## src/rtl/mult_seq_if.sv

```systemverilog
// Request/result bundle between the EX-stage control unit and the
// sequential multiplier.
//
// Handshake: start is a level request that the multiplier samples only
// while idle. A sampled start raises busy on the following cycle, and busy
// stays high until the result is written. done is a single-cycle pulse
// with busy already low. hi/lo are valid from that cycle until the next
// done pulse or reset. A start that arrives while busy is dropped, not
// queued. cancel aborts a running operation without a done pulse, and it
// also blocks a start that arrives in the same cycle.
interface mult_seq_if #(
  parameter int WIDTH = 32
);
  logic             start;
  logic             signed_op;
  logic             cancel;
  logic [WIDTH-1:0] a;
  logic [WIDTH-1:0] b;
  logic             busy;
  logic             done;
  logic [WIDTH-1:0] hi;
  logic [WIDTH-1:0] lo;

  // Control unit side.
  modport master (
    output start, signed_op, cancel, a, b,
    input  busy, done, hi, lo
  );

  // Multiplier side.
  modport slave (
    input  start, signed_op, cancel, a, b,
    output busy, done, hi, lo
  );
endinterface

```

## src/rtl/mult_seq.sv

```systemverilog
// Multi-cycle shift-add multiplier for MULT/MULTU.
// The unit takes the operand magnitudes and performs one conditional add
// plus one shift per cycle. A final cycle applies the sign and writes the
// product to HI/LO.
module mult_seq #(
  parameter int WIDTH = 32
) (
  input  logic       clk,
  input  logic       rst_n,
  mult_seq_if.slave  bus,
  output logic [1:0] state_dbg
);

  typedef enum logic [1:0] {
    S_IDLE = 2'd0,
    S_RUN  = 2'd1,
    S_SIGN = 2'd2
  } state_t;

  localparam int CW = $clog2(WIDTH) + 1;
  localparam logic [CW-1:0] LAST_ITER = CW'(WIDTH - 1);

  state_t             state;
  logic [CW-1:0]      count;
  logic [WIDTH-1:0]   mcand;
  logic [WIDTH-1:0]   acc_hi;
  logic [WIDTH-1:0]   mplier;   // low half of the accumulator shares this register
  logic               neg;
  logic               busy_q;
  logic               done_q;
  logic [WIDTH-1:0]   hi_q;
  logic [WIDTH-1:0]   lo_q;

  logic [WIDTH-1:0]   a_mag;
  logic [WIDTH-1:0]   b_mag;
  logic [WIDTH-1:0]   addend;
  logic [WIDTH:0]     sum;
  logic [2*WIDTH-1:0] prod;
  logic [2*WIDTH-1:0] result;

  // Operand magnitudes, the carry adder, and the final sign correction.
  // Negating the most negative value yields the same bit pattern, which is
  // the correct unsigned magnitude. Negating zero yields zero, so -0 never
  // appears.
  always_comb begin
    a_mag  = (bus.signed_op && bus.a[WIDTH-1]) ? -bus.a : bus.a;
    b_mag  = (bus.signed_op && bus.b[WIDTH-1]) ? -bus.b : bus.b;
    addend = mplier[0] ? mcand : '0;
    sum    = {1'b0, acc_hi} + {1'b0, addend};
    prod   = {acc_hi, mplier};
    result = neg ? -prod : prod;
  end

  // Control FSM and datapath: accept in IDLE, iterate WIDTH times in RUN,
  // then write the signed result in SIGN.
  always_ff @(posedge clk or negedge rst_n) begin
    if (!rst_n) begin
      state  <= S_IDLE;
      count  <= '0;
      mcand  <= '0;
      acc_hi <= '0;
      mplier <= '0;
      neg    <= 1'b0;
      busy_q <= 1'b0;
      done_q <= 1'b0;
      hi_q   <= '0;
      lo_q   <= '0;
    end else begin
      done_q <= 1'b0;
      case (state)
        S_IDLE: begin
          if (bus.start && !bus.cancel) begin
            mcand  <= a_mag;
            mplier <= b_mag;
            acc_hi <= '0;
            neg    <= bus.signed_op & (bus.a[WIDTH-1] ^ bus.b[WIDTH-1]);
            count  <= '0;
            busy_q <= 1'b1;
            state  <= S_RUN;
          end
        end
        S_RUN: begin
          if (bus.cancel) begin
            busy_q <= 1'b0;
            state  <= S_IDLE;
          end else begin
            // Shift {carry, acc_hi, mplier} right by one after the conditional add.
            acc_hi <= sum[WIDTH:1];
            mplier <= {sum[0], mplier[WIDTH-1:1]};
            count  <= count + CW'(1);
            if (count == LAST_ITER) begin
              state <= S_SIGN;
            end
          end
        end
        S_SIGN: begin
          if (!bus.cancel) begin
            hi_q   <= result[2*WIDTH-1:WIDTH];
            lo_q   <= result[WIDTH-1:0];
            done_q <= 1'b1;
          end
          busy_q <= 1'b0;
          state  <= S_IDLE;
        end
        default: begin
          busy_q <= 1'b0;
          state  <= S_IDLE;
        end
      endcase
    end
  end

  assign bus.busy  = busy_q;
  assign bus.done  = done_q;
  assign bus.hi    = hi_q;
  assign bus.lo    = lo_q;
  assign state_dbg = state;

endmodule

```

## src/flat_wrapper.sv

```systemverilog
// flat-port wrapper written by rule: the top's interface ports become plain ports
module mult_seq_flat 
#(
  parameter int WIDTH = 32
)
  (clk, rst_n, state_dbg, bus_start, bus_signed_op, bus_cancel, bus_a, bus_b, bus_busy, bus_done, bus_hi, bus_lo);
  mult_seq_if #(.WIDTH(WIDTH)) bus_i ();
  input  logic clk;
  input  logic rst_n;
  output logic [1:0] state_dbg;
  input wire logic [$bits(bus_i.start)-1:0] bus_start;
  input wire logic [$bits(bus_i.signed_op)-1:0] bus_signed_op;
  input wire logic [$bits(bus_i.cancel)-1:0] bus_cancel;
  input wire logic [$bits(bus_i.a)-1:0] bus_a;
  input wire logic [$bits(bus_i.b)-1:0] bus_b;
  output wire logic [$bits(bus_i.busy)-1:0] bus_busy;
  output wire logic [$bits(bus_i.done)-1:0] bus_done;
  output wire logic [$bits(bus_i.hi)-1:0] bus_hi;
  output wire logic [$bits(bus_i.lo)-1:0] bus_lo;
  assign bus_i.start = bus_start;
  assign bus_i.signed_op = bus_signed_op;
  assign bus_i.cancel = bus_cancel;
  assign bus_i.a = bus_a;
  assign bus_i.b = bus_b;
  assign bus_busy = bus_i.busy;
  assign bus_done = bus_i.done;
  assign bus_hi = bus_i.hi;
  assign bus_lo = bus_i.lo;
  mult_seq #(.WIDTH(WIDTH)) u_core (.clk(clk), .rst_n(rst_n), .bus(bus_i), .state_dbg(state_dbg));
endmodule
```

## config.mk

```make
export PLATFORM = ihp-sg13g2
export DESIGN_NAME = mult_seq_flat
export DESIGN_NICKNAME = d
export VERILOG_FILES = /design/src/rtl/mult_seq_if.sv /design/src/rtl/mult_seq.sv /design/src/flat_wrapper.sv
export SDC_FILE = /design/constraint.sdc
export NUM_CORES = 1
export LEC_CHECK = 0
export ABC_AREA = 1
export BUFFER_PORTS_ARGS = -buffer_cell sg13g2_buf_2
export CAP_MARGIN = 25
export CORE_MARGIN = 22
export CORE_UTILIZATION = 60
export DETAILED_ROUTE_END_ITERATION = 8
export GPL_ROUTABILITY_DRIVEN = 1
export PLACE_DENSITY = 0.83
export SLEW_MARGIN = 5
export SYNTH_ARGS = -nofsm -noshare
export SYNTH_HDL_FRONTEND = slang
export SYNTH_SLANG_ARGS = --single-unit
```

## constraint.sdc

```tcl
create_clock -name clk -period 4.8 [get_ports clk]
set_input_delay 0.48 -clock clk [delete_from_list [all_inputs] [get_ports clk]]
set_output_delay 0.48 -clock clk [all_outputs]
set_load 0.01 [all_outputs]
```

After elaboration in Yosys (flattened, before gate mapping):

Cells that the tools add are included.

* register bits: 171
* input port bits: 69
* output and inout port bits: 68
* logic and storage cells: 58

* $add $sub $neg: 5
* eq/ne operators: 7
* mux-type cells: 22
* bitwise logic cells: 3
* reduce and logical (&&, ||, !) cells: 11

Operators with widths (number)
* two-way mux 32 bit: 7
* case mux 32 bit (2 select lines): 2
* two-way mux 64 bit: 1
* negator 32 bit: 2
* negator 64 bit: 1
* adder 32 x 32 -> 33 bit: 1
* two-way mux 6 bit: 2
* case mux 6 bit (2 select lines): 1
* AND reduction 2 bit: 4
* adder 6 x 1 -> 6 bit (second input constant): 1
* == test 6 x 5 -> 1 bit (second input constant): 1
* two-way mux 2 bit: 3
* two-way mux 1 bit: 4
* != test 2 bit (second input constant): 2
* case mux 2 bit (2 select lines): 1
* logical AND 1 bit: 3
* != test 3 x 2 -> 1 bit (second input constant): 1
* AND reduction 3 bit: 1
* == test 2 x 1 -> 1 bit (second input constant): 1
* == test 2 bit (second input constant): 1
* logical NOT 2 bit: 1
* != test 2 x 1 -> 1 bit (second input constant): 1
* case mux 1 bit (2 select lines): 1
* nonzero test 2 bit: 1
* other kinds (4): 4

Longest topological paths before layout:

Gate-level depths: netlist of run 1.

* depth after elaboration: 4
* depth in mapped cells: 37
* mapped depth without buffers: 36

Least setup slack after synthesis of run 1:

OpenSTA, ideal clock, no wires.

* path type: input to register
* start: input port bus_a[0]
* end: register u_core.mcand[31]
* setup time: 0.130 ns
* arrival time: 2.902 ns
* data required time: 4.670 ns
* path slack: 1.768 ns
* stages on the path: 28
* path buffers: 0
* path through: inv_1 -> nand3b_1 -> nand2b_1 -> nor4_1 -> nand3b_1 -> nor2_1 -> inv_1 -> nor3_1 -> nand2b_1 -> nor2_1 -> inv_1 -> nor2_1 -> inv_1 -> nor3_1 -> nand3b_1 -> nor2_1 -> inv_1 -> nor2_1 -> inv_1 -> nor3_1 -> nand2b_1 -> nor2_1 -> nand2b_1 -> nor2_1 -> nand3b_1 -> o21ai_1 -> nand3_1 -> o21ai_1

* cells in the longest elaborated chain, start to end: 2

Ends and longest elaborated chain
* start, declared: RTL line flat_wrapper.sv:14 `input wire logic [$bits(bus_i.a)-1:0] bus_a;`
* negator 32 bit: RTL line mult_seq.sv:46 `a_mag = (bus.signed_op && bus.a[WIDTH-1]) ? -bus.a : bus.a;`
* two-way mux 32 bit: RTL line mult_seq.sv:46
* end signal, assigned: RTL line mult_seq.sv:73 `mcand <= a_mag;`
* end, declared: RTL line mult_seq.sv:25 `logic [WIDTH-1:0] mcand;`

Every way passes these cells.
A chain may end at the register's enable or synchronous reset.

Worst setup path in the final report of run 1:

* start: register u_core.mplier[0]
* end: register u_core.hi_q[30], in the netlist u_core.bus.hi[30]

* cells in the longest elaborated chain, start to end: 2

Ends and longest elaborated chain
* start, declared: RTL line mult_seq.sv:27 `logic [WIDTH-1:0] mplier;`
* start signal, assigned: RTL line mult_seq.sv:74 `mplier <= b_mag;`
* start signal, assigned: RTL line mult_seq.sv:89 `mplier <= {sum[0], mplier[WIDTH-1:1]};`
* negator 64 bit: RTL line mult_seq.sv:51 `result = neg ? -prod : prod;`
* two-way mux 64 bit: RTL line mult_seq.sv:51
* end signal, assigned: RTL line mult_seq.sv:98 `hi_q <= result[2*WIDTH-1:WIDTH];`
* end, declared: RTL line mult_seq.sv:31 `logic [WIDTH-1:0] hi_q;`

Every way passes these cells.

==> impl_metrics.env, run 1 <==
export IMPL_run_status="finished with violations"
export IMPL_violations="fanout limit"
export IMPL_min_period_ns=3.800
export IMPL_drt_wirelength_per_cell_um=23.27
export IMPL_syn_inst=1435
export IMPL_yosys_area_top_type_share_pct=43.43
export IMPL_reg2reg_slack_ns=1.00
export IMPL_path_class="register to register"
export IMPL_cp_common_cell="nor3_2"
export IMPL_cts_root_buffer="buf_8"
export IMPL_crit_path_end_kind="register"
export IMPL_path_clk_slew_ns=0.03
export IMPL_antenna_found_initial=0
export IMPL_finalInstanceArea_um2=22330
export IMPL_layout_drive_gt1_share_pct=12.17
export IMPL_clk_path_buf_depth=3
export IMPL_tightest_slew_ns=0.6163
export IMPL_synthFlopType="dfrbpq_1"
export IMPL_antenna_cells=0
export IMPL_worstSkewPairLatency_ns=0.37
export IMPL_setup_viol=0
export IMPL_synth_common_cells="nand2_1 (193), nor2_1 (183), o21ai_1 (179)"
export IMPL_synth_cell_types=30
export IMPL_grt_pass1_vias=9775
export IMPL_num_vias=10200
export IMPL_postCtsResizedCells=0
export IMPL_yosys_top_cells_area="dfrbpq_1 (43%), o21ai_1 (8.4%), a21oi_1 (8.1%)"
export IMPL_via_per_inst=6.084
export IMPL_multiInputGateArea_um2=9488
export IMPL_cts_inserted_buffers=49
export IMPL_worst_setup_path_start_kind="register"
export IMPL_drt_iter0_drc=497
export IMPL_synth_fp_nets=1504
export IMPL_period_share_pct=79.16
export IMPL_n_fill_cell=1536
export IMPL_yosys_register_bits=171
export IMPL_clock_skew_ns=0.007189
export IMPL_drc=0
export IMPL_fin_util_pct=70.20
export IMPL_placed_area_um2=20760
export IMPL_ant_nets=0
export IMPL_initial_core_util_pct=60.64
export IMPL_nNetsFinal=1736
export IMPL_slowest_stage="nand3_1"
export IMPL_tns_ns=0
export IMPL_grt_pass1_wl_mm=61.75
export IMPL_overflow=0
export IMPL_worst_path_max_fanout=7
export IMPL_cts_hold_buf=0
export IMPL_gp_congestion=0.5343
export IMPL_grt_max_degree=17
export IMPL_peakVddDrop_mv=6.578
export IMPL_drt_pass1_iterations=6
export IMPL_arrival_ns=4.05
export IMPL_die_area_um2=49860
export IMPL_drv_fanout=1
export IMPL_postCtsSetupRepairBufs=0
export IMPL_netlist_area_um2=19290
export IMPL_core_area_um2=31810
export IMPL_p_leak_nw=729.4
export IMPL_holdCritPathClass="register to register"
export IMPL_ys_seq_area_share_pct=43.43
export IMPL_numPortBuffers=136
export IMPL_wl_mm=39.01
export IMPL_cap_violations=0
export IMPL_power_density_nw_per_um2=228.5
export IMPL_grtUsageTotal_pct=10.32
export IMPL_io_pins=137
export IMPL_required_ns=5.05
export IMPL_die_height_um=223.3
export IMPL_tritoncts="done"
export IMPL_crit_chain="nor2_2 -> nand4_1 -> nor3_2 -> nand4_1 -> nor3_2 -> nand4_1 -> nor3_2 -> nand4_1 -> nor3_2 -> nand4_1 -> nor3_2 -> nand4_1 -> nor3_2 -> nand3_1 -> nor3_2 -> nand3_1 -> a21oi_1 -> nand3b_1 -> nand2_1"
export IMPL_clock_sinks=171
export IMPL_rsz0062_at_grt="no"
export IMPL_slowest_delay_ns=0.30
export IMPL_tap_cells=0
export IMPL_max_freq_mhz=263.2
export IMPL_synth_top_area_cell="dfrbpq_1"
export IMPL_area_growth_pct=15.77
export IMPL_hold_violations=0
export IMPL_timing_final_max_slew_violations=0
export IMPL_synth_warnings=1
export IMPL_syn_avg_cell_area_um2=13.44
export IMPL_maxSlewHeadroom_pct=75.42
export IMPL_synth_most_common_cell="nand2_1"
export IMPL_dieWidth_um=223.3
export IMPL_num_rows=47
export IMPL_seq_area_um2=8377
export IMPL_htree_levels=5
export IMPL_dpl_hpwl_mm=30.78
[worst max-delay path: cells and delay by family (launching register included)]
| kind | cells | cell delay (ns) |
|---|---|---|
| AND/OR/NAND/NOR | 18 | 3.33 |
| flip-flops | 1 | 0.25 |
| AO/OA/AOI/OAI | 1 | 0.10 |
[per-layer routing]
layer	vias up	GRT usage, %	routed length, µm	share of wire, %
Metal2	4568	26.85	20720	53
Metal5	-	0	0	0
Metal3	318	15.44	16280	42
Metal4	0	0.3069	2011	5.2
Metal1	5311	-	-	-
[sequential cells by signal, summed over array words and instances (netlist names)]
signal,count
u_core.mplier,32
u_core.bus.busy,1
u_core.bus.done,1
u_core.state_dbg,2
u_core.bus.hi,32
u_core.neg,1
u_core.acc_hi,32
u_core.bus.lo,32
u_core.mcand,32
u_core.count,6
[area by class of cell]
| cell class | count | share of cell area, % |
|---|---|---|
| flip-flops and latches | 171 | 37.52 |
| multi-input cells | 1040 | 42.49 |
| inverters | 158 | 3.852 |
| clock inverters | 11 | 0.2682 |
| clock buffers | 49 | 6.737 |
| repair buffers | 247 | 9.134 |
[cell usage in the layout (no fill, tap or decap), types with 3 or more instances in the layout]
| cell | n |
|---|---|
| nand2b_1 | 23 |
| nand2_2 | 5 |
| xnor2_1 | 78 |
| nand3b_1 | 18 |
| nand4_1 | 10 |
| nand2_1 | 193 |
| buf_1 | 111 |
| o21ai_1 | 179 |
| a21oi_1 | 172 |
| buf_8 | 33 |
| a21o_1 | 3 |
| inv_1 | 169 |
| dfrbpq_1 | 171 |
| buf_16 | 16 |
| xor2_1 | 17 |
| nor3_2 | 10 |
| nor4_1 | 3 |
| nor2b_1 | 9 |
| nor2_1 | 183 |
| nor3_1 | 34 |
| buf_2 | 136 |
| nand3_1 | 90 |
[final timing paths]
kind / startpoint / depth (start not counted) / endpoint
worst min-delay path: u_core.count[3]$_DFFE_PN0P_ / 2 / u_core.count[3]$_DFFE_PN0P_
worst min register to register: u_core.count[3]$_DFFE_PN0P_ / 2 / u_core.count[3]$_DFFE_PN0P_
worst max-delay path: u_core.mplier[0]$_DFFE_PN0P_ / 19 / u_core.bus.hi[30]$_DFFE_PN0P_
max in group asynchronous: rst_n / 5 / u_core.acc_hi[6]$_DFFE_PN0P_
min in group asynchronous: rst_n / 2 / u_core.mplier[9]$_DFFE_PN0P_
worst max register to register: u_core.mplier[0]$_DFFE_PN0P_ / 19 / u_core.bus.hi[30]$_DFFE_PN0P_
[where the power goes]
group / switching (mW) / internal (mW)
clock network: 0.468 / 0.995
registers: 0.150 / 2.31
logic: 0.741 / 0.440
total: 1.36 / 3.74
[cells by family after synthesis]
kind of cell / count (synthesis) / synth area share [%]
DFF: 171 / 43.43
buffers and inverters: 224 / 7.375
muxes: 1 / 0.09407
and+or+nand+nor: 588 / 25.11
AOI/OAI and AO/OA: 356 / 16.84
xor gates and xnor gates: 95 / 7.150
[per-stage QoR]
step	instances	hold WS, ns	power (mW)	setup slack, ns
5_1_grt	1676	0.3035	5.339	0.6765
3_3_place_gp	1616	0.2721	3.581	1.399
6_report	1676	0.2843	5.103	1.000
2_1_floorplan	1435	0.2618	3.288	1.768
4_1_cts	1676	0.2874	5.099	1.051
3_5_place_dp	1616	0.2825	3.622	1.132
Power figures use the tool's default switching activity.
==> run 2, diff against run 1 <==
CORE_UTILIZATION = 59   (was 60)
PLACE_DENSITY = 0.82   (was 0.83)
clock period = 3.75 ns   (was 4.8 ns; I/O delays follow)
==> run 2 against run 1 <==
Net effect:
- the run still ends with fanout limit unresolved
- clock power up 28%
- via count is 0.19% lower
- critical path depth up 1
- sequential power grew 27%
- design area about the same
- critical path type unchanged
- largest cell class unchanged
- largest power group unchanged
==> impl_metrics.env, run 2 (synthesis results as in run 1) <==
export IMPL_clk_path_buf_depth=3
export IMPL_min_to="u_core.mplier[31]$_DFFE_PN0P_"
export IMPL_run_status="finished with violations"
export IMPL_path_clk_slew_ns=0.03
export IMPL_grt_pass1_wl_mm=60.98
export IMPL_drt_wirelength_per_cell_um=23.23
export IMPL_path_class="register to register"
export IMPL_cts_hold_buf=0
export IMPL_holdCritPathClass="input port to register"
export IMPL_metal3WireLength_mm=16.63
export IMPL_cts_inserted_buffers=49
export IMPL_worst_path_max_fanout=6
export IMPL_drt_iter0_drc=460
export IMPL_wl_mm=38.95
export IMPL_crit_chain="nor2_2 -> nand4_1 -> nor3_2 -> nand4_1 -> nor3_2 -> nand4_1 -> nor3_2 -> nand4_1 -> nor3_2 -> nand4_1 -> nor3_2 -> nand3_1 -> nor3_2 -> nand3_1 -> nor3_2 -> nand3_1 -> nand2_2 -> nand2_1 -> xnor2_1 -> a21oi_1"
export IMPL_worst_setup_path_start_kind="register"
export IMPL_htree_levels=5
export IMPL_worst_r2r_endpoint="u_core.bus.hi[27]$_DFFE_PN0P_"
export IMPL_initial_core_util_pct=60.15
export IMPL_setup_slack_ns=0.3745
export IMPL_dpl_hpwl_mm=30.89
export IMPL_clock_sinks=171
export IMPL_die_area_um2=50540
export IMPL_worstHoldStart="bus_b[31]"
export IMPL_final_common_cell="nand2_1"
export IMPL_rsz0062_at_grt="no"
export IMPL_wl_metal4_mm=1.663
export IMPL_cp_common_cell="nor3_2"
export IMPL_tns_ns=0
export IMPL_num_rows=47
export IMPL_final_cell_mix="nand2_1 (193), nor2_1 (183), o21ai_1 (179)"
export IMPL_layout_drive_gt1_share_pct=12.22
export IMPL_grt_max_degree=17
export IMPL_dieWidth_um=224.8
export IMPL_crit_family="simple AND/OR/NAND/NOR gates"
export IMPL_overflow=0
export IMPL_clock_skew_ns=0.005876
export IMPL_cts_root_buffer="buf_8"
export IMPL_r2r_start="u_core.mplier[1]$_DFFE_PN0P_"
export IMPL_timing_final_max_slew_violations=0
export IMPL_via_per_inst=6.069
export IMPL_core_area_um2=32060
export IMPL_cap_violations=0
export IMPL_tightest_slew_ns=0.3448
export IMPL_grt_pass1_vias=9670
export IMPL_grtUsageTotal_pct=10.14
export IMPL_period_share_pct=90.01
export IMPL_ant_nets=0
export IMPL_antenna_cells=0
export IMPL_max_freq_mhz=296.3
export IMPL_dpl_worst_slack_ns=0.3039
export IMPL_nNetsFinal=1737
export IMPL_crit_path_end_kind="register"
export IMPL_arrival_ns=3.62
export IMPL_num_vias=10180
export IMPL_reg2regPathDepth=20
export IMPL_slowest_stage="nand4_1"
export IMPL_slowest_delay_ns=0.21
export IMPL_drt_pass1_iterations=5
export IMPL_worstSkewPairLatency_ns=0.37
export IMPL_p_leak_nw=731.3
export IMPL_maxSlewHeadroom_pct=86.25
export IMPL_required_ns=3.99
export IMPL_area_growth_pct=15.84
export IMPL_tritoncts="done"
export IMPL_numPortBuffers=136
export IMPL_power_density_nw_per_um2=292.4
export IMPL_holdPathStages=3
export IMPL_tap_cells=0
export IMPL_gp_congestion=0.5367
export IMPL_crit_buf_inv=0
export IMPL_die_height_um=224.8
export IMPL_wl_metal2_mm=20.66
export IMPL_setup_viol=0
export IMPL_io_pins=137
export IMPL_hold_violations=0
export IMPL_peakVddDrop_mv=8.141
export IMPL_drc=0
export IMPL_violations="fanout limit"
export IMPL_min_period_ns=3.375
export IMPL_reg2reg_slack_ns=0.37
export IMPL_antenna_found_initial=0
export IMPL_drv_fanout=1
run 2: area by class of cell:
| class | count | area, µm² |
|---|---|---|
| fill | 1614 | 9722 |
| multi-input combinational | 1040 | 9488 |
| sequential | 171 | 8377 |
| timing repair buffer | 248 | 2054 |
| clock buffer | 49 | 1504 |
| inverter | 158 | 860.0 |
| clock inverter | 11 | 59.88 |
run 2: power breakdown:
group / total, mW / internal [mW] / switching, mW
clock: 1.87 / 1.27 / 0.598
combinational: 1.53 / 0.564 / 0.968
sequential: 3.13 / 2.95 / 0.174
total: 6.53 / 4.79 / 1.74
run 2: worst reg2reg max path, stage by stage (launching register included):
cell and delay [ns]:
dfrbpq_1 0.19, nor2_2 0.10, nand4_1 0.21, nor3_2 0.15, nand4_1 0.20, nor3_2 0.16
nand4_1 0.21, nor3_2 0.14, nand4_1 0.20, nor3_2 0.15, nand4_1 0.16, nor3_2 0.18
nand3_1 0.18, nor3_2 0.14, nand3_1 0.21, nor3_2 0.14, nand3_1 0.18, nand2_2 0.10
nand2_1 0.07, xnor2_1 0.10, a21oi_1 0.07
run 2: worst max path at each step:
| stage | startpoint | end | cells after the start |
|---|---|---|---|
| 2_1_floorplan | u_core.mplier[0]$_DFFE_PN0P_ | u_core.bus.hi[28]$_DFFE_PN0P_ | 22 |
| 3_3_place_gp | bus_a[0] | u_core.mcand[31]$_DFFE_PN0P_ | 29 |
| 3_5_place_dp | bus_a[0] | u_core.mcand[31]$_DFFE_PN0P_ | 29 |
| 4_1_cts | u_core.mplier[1]$_DFFE_PN0P_ | u_core.bus.hi[12]$_DFFE_PN0P_ | 19 |
| 5_1_grt | u_core.mplier[1]$_DFFE_PN0P_ | u_core.bus.hi[31]$_DFFE_PN0P_ | 21 |
| 6_report | u_core.mplier[1]$_DFFE_PN0P_ | u_core.bus.hi[27]$_DFFE_PN0P_ | 20 |
run 2: what timing repair did:
action / in CTS / in global routing
resized for setup: 0 / 0
setup buffers: 0 / 1
setup endpoints to repair: 0 / 7
run 2: stage by stage:
step                hold slack [ns]  instance area, µm²  utilization [%]  power (mW)  instances
floorplan                    0.2618               19290                -       4.209       1435
CTS                          0.1677               22330            69.64       6.537       1676
detailed placement           0.2781               20760            64.76       4.649       1616
finish                       0.2048               22340            69.68       6.533       1677
global placement             0.2716               20760            64.76       4.593       1616
global route                 0.1991               22340            69.68       6.842       1677
run 2: routing by layer:
layer	track usage [%]	share of wire, %
Metal5	0	0
Metal4	0.1128	4.3
Metal3	15.61	43
Metal2	26.00	53
